<file path="config.mk">
export PLATFORM = asap7
export DESIGN_NAME = mem_stage_lsu
export DESIGN_NICKNAME = d
export VERILOG_FILES = /design/src/rtl/mem_stage_lsu_pkg.sv /design/src/rtl/lsu_load_align.sv /design/src/rtl/mem_stage_lsu.sv
export SDC_FILE = /design/constraint.sdc
export NUM_CORES = 1
export LEC_CHECK = 0
export BUFFER_PORTS_ARGS = -buffer_cell BUFx2_ASAP7_75t_R
export CORE_MARGIN = 1
export CORE_UTILIZATION = 40
export CORNER = TC
export DETAILED_ROUTE_END_ITERATION = 8
export PLACE_DENSITY_LB_ADDON = 0.12
export SYNTH_ARGS = -nofsm -noshare
export SYNTH_HDL_FRONTEND = slang
export SYNTH_SLANG_ARGS = --single-unit
</file>
<file path="constraint.sdc">
# times in ps, capacitances in fF
create_clock -name clk -period 280 [get_ports clk]
set_input_delay 56 -clock clk [delete_from_list [all_inputs] [get_ports clk]]
set_output_delay 56 -clock clk [all_outputs]
set_load 1 [all_outputs]
</file>
<file path="src/rtl/mem_stage_lsu_pkg.sv">
// Shared types and helpers for the MEM stage load/store unit.
// Holds the pipeline field types, the memory funct3 encoding, the LSU
// state enum, the latched request and MEM/WB record layouts, and
// the helper functions that do store-side alignment and misalignment checks.
package mem_stage_lsu_pkg;

  typedef logic [31:0] data_t;
  typedef logic        enable_t;
  typedef logic [4:0]  reg_addr_t;

  // Selects which value the WB stage writes back to the register file.
  typedef enum logic [1:0] {
    WB_ALU     = 2'b00,
    WB_MEM     = 2'b01,
    WB_PC_NEXT = 2'b10
  } wb_data_sel_t;

  // Store encodings reuse the load ones: SB=LB, SH=LH, SW=LW.
  typedef enum logic [2:0] {
    LB  = 3'b000,
    LH  = 3'b001,
    LW  = 3'b010,
    LBU = 3'b100,
    LHU = 3'b101
  } mem_funct3_t;

  typedef enum logic {
    LSU_IDLE,
    LSU_WAIT
  } lsu_state_t;

  // Everything about an in-flight access. This record is captured when the
  // access is accepted, so it survives while the EX/MEM register is stalled.
  typedef struct packed {
    data_t        addr;
    logic         we;
    logic [3:0]   wstrb;
    data_t        wdata;
    mem_funct3_t  funct3;
    reg_addr_t    rd;
    enable_t      reg_write;
    wb_data_sel_t wb_sel;
    data_t        pc_next;
  } lsu_req_t;

  // MEM/WB pipeline register contents.
  typedef struct packed {
    logic         valid;
    data_t        alu_result;
    data_t        mem_rdata;
    reg_addr_t    rd;
    enable_t      reg_write;
    wb_data_sel_t wb_sel;
    data_t        pc_next;
    logic         misalign;
    logic         bus_err;
  } memwb_t;

  // Undefined encodings are reported as misaligned. Stores have no
  // unsigned forms, so LBU/LHU are undefined when is_store is set.
  function automatic logic access_misaligned(mem_funct3_t f, logic is_store,
                                             logic [1:0] a);
    logic bad;
    case (f)
      LB:      bad = 1'b0;
      LH:      bad = a[0];
      LW:      bad = (a != 2'b00);
      LBU:     bad = is_store;
      LHU:     bad = is_store | a[0];
      default: bad = 1'b1;
    endcase
    return bad;
  endfunction

  function automatic logic [3:0] store_strobe(mem_funct3_t f, logic [1:0] a);
    logic [3:0] s;
    case (f)
      LB:      s = 4'b0001 << a;
      LH:      s = 4'b0011 << a;
      default: s = 4'b1111;
    endcase
    return s;
  endfunction

  // The data is copied across all byte lanes, so the strobes alone select
  // which lanes the memory actually writes.
  function automatic data_t store_data(mem_funct3_t f, data_t d);
    data_t w;
    case (f)
      LB:      w = {4{d[7:0]}};
      LH:      w = {2{d[15:0]}};
      default: w = d;
    endcase
    return w;
  endfunction

endpackage

</file>
<file path="src/rtl/lsu_load_align.sv">
// Load data aligner: picks the byte or halfword addressed by addr_lo_i out
// of the raw memory word and sign- or zero-extends it according to funct3.
// Ports:
//   rdata_i    raw 32-bit word returned by data memory
//   addr_lo_i  low two address bits of the access
//   funct3_i   load size/sign encoding
//   data_o     aligned, extended load value (0 for undefined encodings)
module lsu_load_align
  import mem_stage_lsu_pkg::*;
(
  input  data_t       rdata_i,
  input  logic [1:0]  addr_lo_i,
  input  mem_funct3_t funct3_i,
  output data_t       data_o
);

  data_t shifted;

  // The addressed byte/half is moved down to bit 0, then extended.
  always_comb begin
    shifted = rdata_i >> {addr_lo_i, 3'b000};
    case (funct3_i)
      LB:      data_o = {{24{shifted[7]}}, shifted[7:0]};
      LBU:     data_o = {24'h000000, shifted[7:0]};
      LH:      data_o = {{16{shifted[15]}}, shifted[15:0]};
      LHU:     data_o = {16'h0000, shifted[15:0]};
      LW:      data_o = rdata_i;
      default: data_o = '0;
    endcase
  end

endmodule

</file>
<file path="src/rtl/mem_stage_lsu.sv">
// MEM stage of the 5-stage RV32I pipeline.
// Drives a req/ack data-memory port, holding the request for as many cycles
// as the memory needs. It aligns store data and strobes on the way out and
// extends load data on the way in. It also contains the MEM/WB register.
// Ports:
//   clk, rst_n            clock, asynchronous active-low reset
//   valid_i .. pc_next_i  EX/MEM register contents
//   stall_o               hold EX/MEM and everything upstream this cycle
//   dmem_*                data-memory request/response port
//   valid_o .. pc_next_o  MEM/WB register contents towards WB
//   misalign_o, bus_err_o exception pulses aligned with valid_o
// Parameter TIMEOUT_CYCLES: WAIT cycles before an access is abandoned
// (0 = never time out).
module mem_stage_lsu
  import mem_stage_lsu_pkg::*;
#(
  parameter int unsigned TIMEOUT_CYCLES = 255
) (
  input  logic         clk,
  input  logic         rst_n,
  input  logic         valid_i,
  input  data_t        alu_result_i,
  input  enable_t      mem_read_c_i,
  input  enable_t      mem_write_c_i,
  input  data_t        mem_write_data_i,
  input  mem_funct3_t  mem_funct3_i,
  input  reg_addr_t    rd_i,
  input  enable_t      reg_write_c_i,
  input  wb_data_sel_t wb_data_sel_c_i,
  input  data_t        pc_next_i,
  output logic         stall_o,
  output logic         dmem_req_o,
  output logic         dmem_we_o,
  output data_t        dmem_addr_o,
  output logic [3:0]   dmem_wstrb_o,
  output data_t        dmem_wdata_o,
  input  logic         dmem_ack_i,
  input  data_t        dmem_rdata_i,
  output logic         valid_o,
  output data_t        alu_result_o,
  output data_t        mem_rdata_o,
  output reg_addr_t    rd_o,
  output enable_t      reg_write_c_o,
  output wb_data_sel_t wb_data_sel_c_o,
  output data_t        pc_next_o,
  output logic         misalign_o,
  output logic         bus_err_o
);

  localparam int unsigned CNT_W =
    (TIMEOUT_CYCLES < 2) ? 1 : $clog2(TIMEOUT_CYCLES + 1);
  // The counter starts at 0 in the first WAIT cycle, so the access expires
  // in the cycle where the counter equals TIMEOUT_CYCLES-1.
  localparam logic [CNT_W-1:0] CNT_LAST =
    (TIMEOUT_CYCLES == 0) ? '0 : CNT_W'(TIMEOUT_CYCLES - 1);

  lsu_state_t       state_q, state_d;
  logic [CNT_W-1:0] cnt_q, cnt_d;
  lsu_req_t         req_q, req_d;
  memwb_t           wb_q, wb_d;

  logic  is_mem;
  logic  misaligned;
  logic  expire;
  logic  stall;
  data_t load_data;

  assign is_mem     = valid_i & (mem_read_c_i | mem_write_c_i);
  assign misaligned = access_misaligned(mem_funct3_i, mem_write_c_i,
                                        alu_result_i[1:0]);
  assign expire     = (TIMEOUT_CYCLES != 0) && (cnt_q == CNT_LAST);

  lsu_load_align u_load_align (
    .rdata_i   (dmem_rdata_i),
    .addr_lo_i (req_q.addr[1:0]),
    .funct3_i  (req_q.funct3),
    .data_o    (load_data)
  );

  // Next-state logic. The MEM/WB register loads every cycle. While an
  // access is stalled it loads a bubble, so WB never sees the held EX/MEM
  // instruction twice.
  always_comb begin
    state_d = state_q;
    cnt_d   = cnt_q;
    req_d   = req_q;
    stall   = 1'b0;

    wb_d.valid      = 1'b0;
    wb_d.alu_result = alu_result_i;
    wb_d.mem_rdata  = '0;
    wb_d.rd         = rd_i;
    wb_d.reg_write  = 1'b0;
    wb_d.wb_sel     = wb_data_sel_c_i;
    wb_d.pc_next    = pc_next_i;
    wb_d.misalign   = 1'b0;
    wb_d.bus_err    = 1'b0;

    case (state_q)
      LSU_IDLE: begin
        cnt_d = '0;
        if (is_mem && !misaligned) begin
          stall           = 1'b1;
          req_d.addr      = alu_result_i;
          req_d.we        = mem_write_c_i;
          req_d.wstrb     = mem_write_c_i
                            ? store_strobe(mem_funct3_i, alu_result_i[1:0])
                            : 4'b0000;
          req_d.wdata     = mem_write_c_i
                            ? store_data(mem_funct3_i, mem_write_data_i)
                            : '0;
          req_d.funct3    = mem_funct3_i;
          req_d.rd        = rd_i;
          req_d.reg_write = reg_write_c_i;
          req_d.wb_sel    = wb_data_sel_c_i;
          req_d.pc_next   = pc_next_i;
          state_d         = LSU_WAIT;
        end else if (is_mem) begin
          // A misaligned access issues no request and retires at once
          // with its register write suppressed.
          wb_d.valid    = 1'b1;
          wb_d.misalign = 1'b1;
        end else begin
          wb_d.valid     = valid_i;
          wb_d.reg_write = valid_i & reg_write_c_i;
        end
      end

      LSU_WAIT: begin
        stall = 1'b1;
        if (dmem_ack_i || expire) begin
          // Ack takes priority over an expiry in the same cycle. Either way
          // the stall releases now, so the pipeline advances at this edge.
          stall           = 1'b0;
          state_d         = LSU_IDLE;
          cnt_d           = '0;
          wb_d.valid      = 1'b1;
          wb_d.alu_result = req_q.addr;
          wb_d.rd         = req_q.rd;
          wb_d.wb_sel     = req_q.wb_sel;
          wb_d.pc_next    = req_q.pc_next;
          if (dmem_ack_i) begin
            wb_d.reg_write = req_q.reg_write;
            wb_d.mem_rdata = req_q.we ? '0 : load_data;
          end else begin
            wb_d.bus_err = 1'b1;
          end
        end else begin
          cnt_d = cnt_q + CNT_W'(1);
        end
      end

      default: state_d = LSU_IDLE;
    endcase
  end

  // State, request record and MEM/WB register.
  always_ff @(posedge clk or negedge rst_n) begin
    if (!rst_n) begin
      state_q <= LSU_IDLE;
      cnt_q   <= '0;
      req_q   <= '0;
      wb_q    <= '0;
    end else begin
      state_q <= state_d;
      cnt_q   <= cnt_d;
      req_q   <= req_d;
      wb_q    <= wb_d;
    end
  end

  // Gated by rst_n so that every output is 0 while reset is asserted, even
  // if a memory op is sitting in EX/MEM.
  assign stall_o = stall & rst_n;

  assign dmem_req_o   = (state_q == LSU_WAIT);
  assign dmem_we_o    = req_q.we;
  assign dmem_addr_o  = {req_q.addr[31:2], 2'b00};
  assign dmem_wstrb_o = req_q.wstrb;
  assign dmem_wdata_o = req_q.wdata;

  assign valid_o         = wb_q.valid;
  assign alu_result_o    = wb_q.alu_result;
  assign mem_rdata_o     = wb_q.mem_rdata;
  assign rd_o            = wb_q.rd;
  assign reg_write_c_o   = wb_q.reg_write;
  assign wb_data_sel_c_o = wb_q.wb_sel;
  assign pc_next_o       = wb_q.pc_next;
  assign misalign_o      = wb_q.misalign;
  assign bus_err_o       = wb_q.bus_err;

endmodule

</file>
# After elaboration in Yosys (flattened, before gate mapping)
# Cells that the tools add are included.
[word_totals]
regBits = 228
inputBits = 145
output_inout_bits = 178
[classes]
muxes = 29
n_addsub = 1
eq_ne = 9
shift = 3
reduce_logical = 7
n_bitwise = 6
[op_table]
columns = ["op", "n"]
rows = [
  ["$pmux 32 s5", 1],
  ["$mux 105", 1],
  ["$mux 32", 3],
  ["$mux 69", 1],
  ["$pmux 32 s2", 1],
  ["$mux 34", 1],
  ["$shr 32x5->16", 1],
  ["$pmux 8 s2", 1],
  ["$mux 1", 13],
  ["$eq 3x3->1 const B", 4],
  ["$add 8x1->8 const B", 1],
  ["$eq 8x8->1 const B", 1],
  ["$mux 8", 1],
  ["$pmux 4 s2", 1],
  ["$eq 3x1->1 const B", 2],
  ["$eq 3x2->1 const B", 2],
  ["$logic_not 3->1", 2],
  ["$pmux 1 s2", 3],
  ["$pmux 1 s5", 1],
  ["$mux 4", 1],
  ["$shl 1x2->4 const A", 1],
  ["$shl 2x2->4 const A", 1],
  ["$and 1x1->1", 3],
  ["$or 1x1->1", 2],
  ["6 further kinds", 6],
]

# Longest topological paths before layout
# Gate-level depths: netlist (run 1).
[logic_depth]
depth_word = 7
depth_mapped = 9

# Hierarchy
# A second synthesis (run 1) with hierarchy kept.
[hier_totals]
cells_unflattened = 1263
area_unflattened_um2 = 172.788
[by_module_without_submodules]
columns = ["mod", "seq_area_each_um2", "cells_each", "area_per_inst_um2", "n_inst"]
rows = [
  ["mem_stage_lsu", 86.430, 1121, 159.272, 1],
  ["lsu_load_align", 0.000, 142, 13.516, 1],
]

# Worst setup path before layout (run 1)
# No wires, ideal clock.
[synth_timing]
kind = "register to output"
start = "register cnt_q[1]"
end = "output port stall_o"
slack_ps = -15.3
path_stages_with_launch = 6
required_ps = 224.0
t_arrival_ps = 239.3
path_cell_list = "DFFASRHQNx1 > OR4x1 > OR4x1 > AND3x1 > OR2x2 > AND2x2"
[synth_between]
elab_chain_len = 5
[synth_rtl]
columns = ["item", "line", "rtl"]
rows = [
  ["from (decl)", "mem_stage_lsu.sv:58", "logic [CNT_W-1:0] cnt_q, cnt_d;"],
  ["from (signal assigned)", "mem_stage_lsu.sv:166", "cnt_q <= cnt_d;"],
  ["$eq 8x8->1", "mem_stage_lsu.sv:71", "assign expire = (TIMEOUT_CYCLES != 0) && (cnt_q == CNT_LAST);"],
  ["$logic_or 1x1->1", "mem_stage_lsu.sv:131", "if (dmem_ack_i || expire) begin"],
  ["$mux 1", "mem_stage_lsu.sv:131", ""],
  ["$pmux 1 s2", "mem_stage_lsu.sv:99", "case (state_q)"],
  ["named net stall", "mem_stage_lsu.sv:65", "logic stall;"],
  ["$and 1x1->1", "mem_stage_lsu.sv:174", "assign stall_o = stall & rst_n;"],
  ["to (decl)", "mem_stage_lsu.sv:31", "output logic stall_o,"],
]
# The timed path passes the listed nets, and every way through them passes these cells.

# Worst setup path in the final report (run 1)
[layout_timing]
start = "register cnt_q[4]"
end = "output port stall_o"
# Same word-level chain as after synthesis.

==> flow_summary_export.csv, run 1 <==
group,metric,value,unit
job,cap_violations,0,
sta,fin_crit,384,ps
cts,cts_buffers,29,
worst_setup_path,worstReg2RegEnd,"pc_next_o[14]",
place,dpl_worst_slack,-30.7,ps
worst_setup_path,worstPathArrival,328,ps
synthesis,synth.yosys.seq_area_share,52.6,%
min_path,min_path_type,"in2reg",
worst_setup_path,reg2reg_slack,-32,ps
synthesis,yosysUniqueCellTypes,28,
sta,setup_ws,-104,ps
worst_setup_path,critPathBufInv,1,
global_route,track_usage,9.84,%
synthesis,async_reset_ff_share,100,%
status,status,"finished with violations",
global_route,grt_overflow,0,
sta,rsz0062_at_grt,"true",
floorplan,die_h,22.3,um
power_and_ir_drop,leakagePower,184,nW
floorplan,dieWidth,22.3,um
synthesis,syn_inst,1180,
synthesis,syn_area_per_cell,0.139,um^2
floorplan,rows,74,
global_route,grt_pass1_vias,12000,
route,drc_errors,0,
route,ant_nets,0,
final_layout,num_antenna_cells,0,
sta,relSlewSlack,30.0,%
min_path,min_from,"pc_next_i[21]",
sta,worst_hold_slack,9.11,ps
worst_setup_path,startpoint_type,"register",
route,drt_pass1_iterations,3,
floorplan,boundaryPins,323,
sta,slew_violations,0,
final_layout,nNetsFinal,2110,
place,portBuffers,320,
floorplan,start_util,40.7,%
sta,period_share,137,%
final_layout,fillCellCount,2182,
route,drt_iter0_drc,277,
worst_setup_path,rr_worst_depth,8,
worst_setup_path,cp_common_cell,"OR4x1",
cts,cts.clk_slew.worst_paths,15,ps
power_and_ir_drop,cellPowerDensity,11600,mW/mm^2
power_and_ir_drop,vdd_drop_max,0.00449,V
synthesis,syn_area,164,um^2
floorplan,coreArea,404,um^2
sta,finalHoldViolCount,0,
global_route,grt_max_degree,122,
cts,worstSkewPairLatency,103,ps
floorplan,die_area,496,um^2
synthesis,synth_warnings,1,
sta,tightest_slew,224,ps
route,vias,13100,
sta,final-setup-viol-count,75,
worst_setup_path,reg2reg_from,"cnt_q[2]",
place,placed_area,195,um^2
cts,cts_tree,"done",
final_layout,fin_util,57.6,%
status,violations,"setup timing",
worst_setup_path,slowest_delay,62,ps
final_layout,drive_above_1_share,49.1,%
synthesis,ys_ff_latch,228,
synthesis,synth_area_leaders,"DFFASRHQNx1, AO21x1, INVx1",
global_route,grt_pass1_wl,6370,um
synthesis,yosys.area.top_type,"DFFASRHQNx1",
route,wl,4210,um
cts,clock_path_buffers,3,
worst_setup_path,cp_cell_sequence,"OR4x1 -> OR4x1 -> AND3x2 -> OR2x2 -> AND2x4 -> BUFx6f",
place,place_congestion,0.557,
worst_setup_path,critPathTopFamily,"simple AND/OR/NAND/NOR gates",
worst_setup_path,cp_max_fo,2,
worst_setup_path,crit_slowest_cell,"DFFASRHQNx1",
min_path,holdPathEnd,"pc_next_o[21]",
synthesis,synth_top_area_share,52.6,%
worst_setup_path,critPathRequiredTime,224,ps
power_and_ir_drop,power,0.00270,W
final_layout,multi_input_area,60.2,um^2
synthesis,ys.flop_type,"DFFASRHQNx1",
place,dp_hpwl,2820,um
route,via_per_inst,6.18,
sta,fin_skew,8.30,ps
final_layout,stdcell_area,232,um^2
route,routedWlPerCell,1.98,um
sta,fmax,2600,MHz
route,wl_m4,407,um
final_layout,area_delta_synth_final,41.3,%
final_layout,seqCellArea,86.4,um^2
cts,clockRootBuffer,"BUFx4",
route,dr_wl_m3,2020,um
cts,htree_levels,1,
cts,clock_sinks,228,
worst_setup_path,end_kind,"output pin",
worst_setup_path,crit_type,"reg2out",
min_path,min_path_cells,4,
route,wl_m2,1570,um
-- flip-flops by register name, indices dropped and copies added, names as in the netlist, 2 cells and up --
name and flops:
alu_result_o 32, cnt_q 8, dmem_addr_o 30, dmem_wdata_o 32
dmem_wstrb_o 4, mem_rdata_o 32, pc_next_o 32, rd_o 5
req_q 45, wb_data_sel_c_o 2
-- what timing repair did --
item | CTS | global route
cloned | 18 | 2
pin swaps | 3 | 3
setup endpoints to repair | 74 | 120
setup buffers | 11 | 22
endpoints found under the hold margin | 265 | 67
gates resized for setup | 115 | 49
hold buffers | 194 | 50
-- cells by family after synthesis --
group                  Yosys count  synth area share, %
flip-flops                     228                 52.6
XOR/XNOR                         2                0.195
buffers and inverters          348                 13.3
AO/OA/AOI/OAI                  291                 17.2
other                            2               0.0532
AND/OR/NAND/NOR                309                 16.6
-- where the power goes --
part	total, W	switching [W]	internal [W]
combinational	0.000871	0.000407	0.000464
sequential	0.00106	0.000105	0.000955
clock	0.000764	0.000333	0.000431
total	0.00270	0.000845	0.00185
-- synthesized netlist by cell type (14+ instances only) --
master,n
NAND2x1,68
AO32x1,15
OA21x2,70
DFFASRHQNx1,228
BUFx3,14
AND3x1,51
AND2x2,79
OA211x2,18
NOR2x1,71
INVx1,213
OR2x2,22
AO21x1,168
BUFx2,101
-- per-stage QoR --
step | TNS (ps) | cells
2_1_floorplan | -24.9 | 1408
3_3_place_gp | -2255 | 1787
3_5_place_dp | -2586 | 1787
4_1_cts | -1736 | 2053
5_1_grt | -2588 | 2125
6_report | -1978 | 2125
-- final cells by class --
class,instances,share of cell area [%]
clock buffers,42,2.77
clock inverters,1,0.0314
inverters,213,4.02
multi-input cells,603,25.9
flip-flops and latches,228,37.2
well taps,148,1.86
tie cells,230,4.33
repair buffers,660,23.9
-- metal layers --
| layer | track usage [%] | part of all wire [%] |
|---|---|---|
| M7 | 0 | 0 |
| M6 | 0 | 0 |
| M3 | 19.3 | 48 |
| M2 | 22.6 | 37 |
| M5 | 3.37 | 5.0 |
| M4 | 3.14 | 9.7 |
-- worst max-delay path by stage --
stage               slack (ps)  cells after the start         endpoint           from
global placement           -31                      7  dmem_wstrb_o[3]  mem_write_c_i
finish                    -104                      6          stall_o       cnt_q[4]
CTS                       -110                      6          stall_o       cnt_q[4]
global route              -120                      6          stall_o       cnt_q[4]
detailed placement         -31                      7  dmem_wstrb_o[3]  mem_write_c_i
floorplan                   -7                      5          stall_o       cnt_q[1]
-- layout by cell type, fill, tap and decap left out, drive strengths merged, types with 9 or more instances in the layout --
| master | n |
|---|---|
| AND2 | 79 |
| AND3 | 51 |
| AND4 | 9 |
| AO21 | 168 |
| AO32 | 15 |
| BUF | 702 |
| DFFASRHQN | 228 |
| INV | 214 |
| NAND2 | 68 |
| NOR2 | 72 |
| OA21 | 71 |
| OA211 | 18 |
| OR2 | 22 |
| TIEHI | 228 |
-- worst min-delay path, stage by stage --
cell and delay (ps):
BUFx2 15, BUFx2 17, BUFx2 18, AO21x1 20
Power figures use the tool's default switching activity.
==> run 2, diff against run 1 <==
Settings changed: CTS_BUF_LIST from default to BUFx2_ASAP7_75t_R BUFx4_ASAP7_75t_R BUFx8_ASAP7_75t_R.
==> run 2 against run 1 <==
Net effect:
- the flow still finishes with violations (setup timing)
- via count fell by 0.14%
- clock skew about the same
- non-clock buffer count stayed put
- routed wire length barely moved
- critical path depth is the same
- sequential cell count unchanged
- power decreased by 0.53%
- global-route usage is essentially flat
- count of clock-buffer cells in the layout down 1
- final area is essentially flat
- combinational power about the same
==> flow_summary_export.csv, run 2 (synthesized netlist as in run 1, its figures left out) <==
group,metric,value,unit
status,status,"finished with violations",
status,violations,"setup timing",
route,drt_iter0_drc,287,
final_layout,layout_commonest_cell,"BUFx2",
floorplan,coreArea,404,um^2
cts,cts_tree,"done",
final_layout,top_register,"req_q",
power_and_ir_drop,vdd_drop_max,0.00449,V
global_route,track_usage,9.84,%
worst_setup_path,critPathTopFamily,"simple AND/OR/NAND/NOR gates",
worst_setup_path,critPathBufInv,1,
floorplan,start_util,40.7,%
power_and_ir_drop,leakagePower,184,nW
worst_setup_path,crit_slowest_cell,"DFFASRHQNx1",
route,ant_nets,0,
power_and_ir_drop,p_sw_share,31.5,%
final_layout,largest_reg_flops,45,
global_route,grt_overflow,0,
route,wl_m2,1570,um
final_layout,stdcell_count,2125,
sta,finalHoldViolCount,0,
worst_setup_path,end_kind,"output pin",
global_route,grt_pass1_vias,12000,
place,portBuffers,320,
route,via_per_inst,6.17,
place,dp.cells,1787,
final_layout,nNetsFinal,2110,
route,vias,13100,
final_layout,area_delta_synth_final,41.2,%
cts,clockRootBuffer,"BUFx4",
cts,htree_levels,1,
min_path,min_path_type,"in2reg",
worst_setup_path,cp_cell_sequence,"OR4x1 -> OR4x1 -> AND3x2 -> OR2x2 -> AND2x4 -> BUFx6f",
place,place_congestion,0.557,
global_route,grt_pass1_wl,6370,um
floorplan,dieWidth,22.3,um
sta,rsz0062_at_grt,"true",
worst_setup_path,crit_type,"reg2out",
power_and_ir_drop,power,0.00268,W
sta,period_share,137,%
final_layout,drive_above_1_share,49.1,%
worst_setup_path,startpoint_type,"register",
worst_setup_path,slowest_delay,62,ps
power_and_ir_drop,seqPwrFrac,39.5,%
cts,clock_path_buffers,3,
floorplan,die_area,496,um^2
place,dpl_worst_slack,-30.7,ps
route,wl_m4,406,um
power_and_ir_drop,p_comb_share,32.5,%
job,cap_violations,0,
route,dr_wl_m3,2020,um
global_route,grt_max_degree,122,
floorplan,rows,74,
power_and_ir_drop,p_clk_share,28.0,%
place,dp_hpwl,2820,um
cts,cts.clk_slew.worst_paths,15,ps
sta,relSlewSlack,33.1,%
sta,fin_crit,384,ps
final_layout,final_cell_mix,"BUFx2, DFFASRHQNx1, TIEHIx1",
route,wl,4210,um
sta,setup_ws,-104,ps
cts,worstSkewPairLatency,103,ps
worst_setup_path,cp_max_fo,2,
sta,fmax,2600,MHz
worst_setup_path,cp_common_cell,"OR4x1",
power_and_ir_drop,cellPowerDensity,11600,mW/mm^2
cts,clock_sinks,228,
sta,slew_violations,0,
floorplan,boundaryPins,323,
final_layout,num_antenna_cells,0,
sta,fin_skew,8.28,ps
power_and_ir_drop,switching_power,0.000845,W
worst_setup_path,worstPathArrival,328,ps
power_and_ir_drop,internal_power,0.00184,W
floorplan,die_h,22.3,um
worst_setup_path,critPathRequiredTime,224,ps
route,drc_errors,0,
cts,cts_buffers,29,
route,routedWlPerCell,1.98,um
sta,final-setup-viol-count,75,
route,drt_pass1_iterations,4,
sta,tightest_slew,214,ps
## run 2: changes by cell type in the layout (fill, tap and decap cells not counted), sizes merged
cell / before / now
INV: 214 / 215
BUF: 702 / 701
## run 2: layer usage
metal	GRT usage, %	share of wire [%]	vias to the layer above
M1	-	-	4972
M2	22.6	37	7116
M3	19.3	48	792
M4	3.14	9.6	229
M5	3.39	5.1	0
M6	0	0	0
M7	0	0	-
## run 2: repair_timing
action | CTS | global route
endpoints found under the setup margin | 74 | 120
hold buffers | 194 | 50
cloned | 18 | 2
setup buffers | 11 | 22
hold endpoints to repair | 265 | 67
resized for setup | 115 | 49
pin swaps | 3 | 3
## run 2: worst register-to-register path: cells and delay by family, from the launching register on
family	cells	stage delay, ps
simple gates	3	90
flops	1	62
compound gates	2	54
buf+inv	3	87
## run 2: worst paths after layout
check | from | end | slack, ps | depth (start not counted)
max in group asynchronous | rst_n | pc_next_o[16] | 136 | 6
setup reg to reg | cnt_q[2] | pc_next_o[14] | -32 | 8
setup / recovery | cnt_q[4] | stall_o | -104 | 6
hold / removal | mem_write_data_i[0] | dmem_wdata_o[0] | 9 | 4
hold reg to reg | req_q[31] | pc_next_o[31] | 53 | 1
min in group asynchronous | rst_n | dmem_wdata_o[20] | 10 | 4
## run 2: stage by stage
stage	hold slack, ps	instance area [um^2]	util [%]	setup TNS, ps
after floorplan	34.8	175	-	-24.9
after global placement	50.6	195	48.2	-2255
after detailed placement	50.0	195	48.2	-2586
after CTS	0.0313	224	55.5	-1745
after global routing	-0.0654	232	57.5	-2601
final	8.79	232	57.5	-1992
## run 2: cell type report
class                           count  area (um^2)
Sequential cell                   228         86.4
Timing Repair Buffer              660         55.4
Fill cell                        2184          171
Tie cell                          230         10.1
Tap cell                          148         4.32
Inverter                          213         9.35
Clock buffer                       41         6.24
Clock inverter                      2        0.131
Multi-Input combinational cell    603         60.2
## run 2: power by group through the flow
stage | Combinational, W | Clock (W) | Sequential (W)
floorplan | 0.000561 | 0 | 0.00105
global placement | 0.000714 | 0 | 0.00106
detailed placement | 0.000718 | 0 | 0.00106
CTS | 0.000806 | 0.000765 | 0.00106
global route | 0.000918 | 0.000800 | 0.00107
finish | 0.000871 | 0.000750 | 0.00106
==> run 3, diff against run 2 <==
Settings changed: TNS_END_PERCENT from default to 20.
==> run 3 against run 2 <==
Net effect:
- the flow still finishes with violations (setup timing)
- critical path depth unchanged
- final area fell by 5.5%
- count of clock-buffer cells in the layout unchanged
- non-clock buffer count decreased by 68
- power fell by 3.2%
- maximum frequency rose by 0.53%
- utilization is 3.2 points lower
- first-iteration DRC count shrank 25%
- routed wire length down 6.5%
- cell count fell by 3.1%
- sequential share of layout area up 2.2 points
- register-to-register slack worse by 3 ps
- critical endpoint unchanged
- largest cell class unchanged
==> flow_summary_export.csv, run 3 (synthesized netlist as in run 1, its figures left out) <==
group,metric,value,unit
global_route,grt_pass1_wl,6210,um
sta,rsz0062_at_grt,"true",
global_route,track_usage,9.48,%
floorplan,coreArea,404,um^2
floorplan,die_h,22.3,um
route,ant_nets,0,
global_route,grt_max_degree,118,
global_route,grt_pass1_vias,11900,
worst_setup_path,cp_cell_sequence,"OR4x1 -> OR4x1 -> AND3x2 -> OR2x2 -> AND2x4 -> BUFx6f",
cts,htree_levels,1,
worst_setup_path,end_kind,"output pin",
cts,worstSkewPairLatency,104,ps
sta,fin_crit,382,ps
power_and_ir_drop,switching_power,0.000804,W
power_and_ir_drop,leakagePower,162,nW
power_and_ir_drop,p_sw_share,31.0,%
worst_setup_path,cp_common_cell,"OR4x1",
status,violations,"setup timing",
cts,clock_sinks,228,
sta,fin_skew,9.66,ps
final_layout,multi_input_area,56.1,um^2
floorplan,dieWidth,22.3,um
cts,cts.clk_slew.worst_paths,16,ps
cts,clock_path_buffers,3,
worst_setup_path,critPathTopFamily,"simple AND/OR/NAND/NOR gates",
worst_setup_path,crit_type,"reg2out",
final_layout,fin_util,54.4,%
route,routedWlPerCell,1.91,um
sta,final-setup-viol-count,72,
power_and_ir_drop,internal_power,0.00179,W
place,dp_hpwl,2870,um
place,placed_area,196,um^2
power_and_ir_drop,seqPwrFrac,40.3,%
route,wl,3940,um
power_and_ir_drop,cellPowerDensity,11800,mW/mm^2
sta,setup_tns,-1885,ps
route,drt_iter0_drc,214,
job,cap_violations,0,
route,drc_errors,0,
floorplan,boundaryPins,323,
worst_setup_path,startpoint_type,"register",
final_layout,num_antenna_cells,0,
sta,finalHoldViolCount,0,
power_and_ir_drop,p_comb_share,29.9,%
sta,tightest_slew,130,ps
sta,setup_ws,-102,ps
worst_setup_path,crit_slowest_cell,"DFFASRHQNx1",
cts,cts_buffers,28,
route,drt_pass1_iterations,4,
worst_setup_path,cp_max_fo,2,
final_layout,final_cell_mix,"BUFx2, DFFASRHQNx1, TIEHIx1",
sta,relSlewSlack,59.2,%
final_layout,area_delta_synth_final,33.4,%
min_path,min_path_type,"in2async",
global_route,grt_overflow,0,
cts,clockRootBuffer,"BUFx4",
power_and_ir_drop,p_clk_share,29.7,%
power_and_ir_drop,vdd_drop_max,0.00416,V
cts,cts_tree,"done",
final_layout,seqCellArea,86.4,um^2
worst_setup_path,critPathRequiredTime,224,ps
place,place_congestion,0.556,
final_layout,largest_reg_flops,45,
floorplan,die_area,496,um^2
worst_setup_path,worstPathArrival,326,ps
sta,worst_hold_slack,5.08,ps
floorplan,rows,74,
sta,fmax,2620,MHz
route,via_per_inst,6.15,
sta,slew_violations,0,
final_layout,drive_above_1_share,43.9,%
floorplan,start_util,40.7,%
final_layout,fillCellCount,2203,
final_layout,layout_commonest_cell,"BUFx2",
final_layout,stdcell_area,219,um^2
sta,period_share,136,%
route,vias,12700,
final_layout,top_register,"req_q",
final_layout,nNetsFinal,2040,
worst_setup_path,slowest_delay,62,ps
status,status,"finished with violations",
worst_setup_path,critPathBufInv,1,
place,portBuffers,320,
-- run 3: changes by cell type in the layout (fill, tap and decap cells not counted), moves of 2 or more --
cell,delta
NOR2x1,+67
NOR2x2,-67
BUFx2,-30
BUFx3,-18
BUFx10,-2
BUFx6f,+4
INVx1,-2
BUFx4,-2
BUFx12f,-20
INVx2,+4
-- run 3: cell type report --
cell class / count / area share (%)
well taps: 148 / 1.97
multi-input cells: 602 / 25.6
clock inverters: 5 / 0.153
clock buffers: 41 / 2.89
repair buffers: 592 / 21.1
tie cells: 230 / 4.59
flip-flops and latches: 228 / 39.4
inverters: 213 / 4.27
-- run 3: power by group through the flow --
stage	clock [W]	combinational (W)	sequential (W)
2_1_floorplan	0	0.000561	0.00105
3_3_place_gp	0	0.000715	0.00106
3_5_place_dp	0	0.000719	0.00106
4_1_cts	0.000785	0.000773	0.00105
5_1_grt	0.000817	0.000822	0.00106
6_report	0.000771	0.000777	0.00105
-- run 3: worst register-to-register path: stages (launching register included) --
cell	delay [ps]
DFFASRHQNx1	62
OR4x1	42
OR4x1	38
BUFx3	22
AO21x2	47
BUFx6f	43
NOR2x1	24
AO21x1	18
-- run 3: final timing paths --
path	slack [ps]	endpoint	cells past startpoint	startpoint
max reg2reg	-35	pc_next_o[18]	7	cnt_q[4]
max	-102	stall_o	6	cnt_q[4]
max in group asynchronous	142	req_q[19]	6	rst_n
min in group clk	7	dmem_wdata_o[18]	4	mem_write_data_i[18]
min	5	misalign_o	4	rst_n
min reg2reg	54	pc_next_o[31]	1	req_q[31]
-- run 3: per-stage QoR --
stage	setup WS [ps]	power, W	std cells
finish	-102	0.00260	2059
global route	-119	0.00269	2059
CTS	-108	0.00260	2051
detailed placement	-27.0	0.00178	1799
global placement	-22.6	0.00178	1799
floorplan	-6.90	0.00161	1408
-- run 3: per-layer routing --
metal | GRT usage [%] | vias up | wire, um
M7 | 0 | - | 0
M4 | 3.32 | 229 | 394
M1 | - | 4834 | -
M3 | 18.6 | 758 | 1860
M6 | 0 | 0 | 0
M2 | 21.5 | 6847 | 1470
M5 | 3.29 | 0 | 215
-- run 3: repair_timing --
item / 4_1_cts / 5_1_grt
endpoints found under the hold margin: 251 / 47
hold buffers: 201 / 7
setup buffers: 5 / 0
pin swaps: 3 / 2
endpoints found under the setup margin: 71 / 127
resized for setup: 8 / 11
gates cloned: 0 / 0
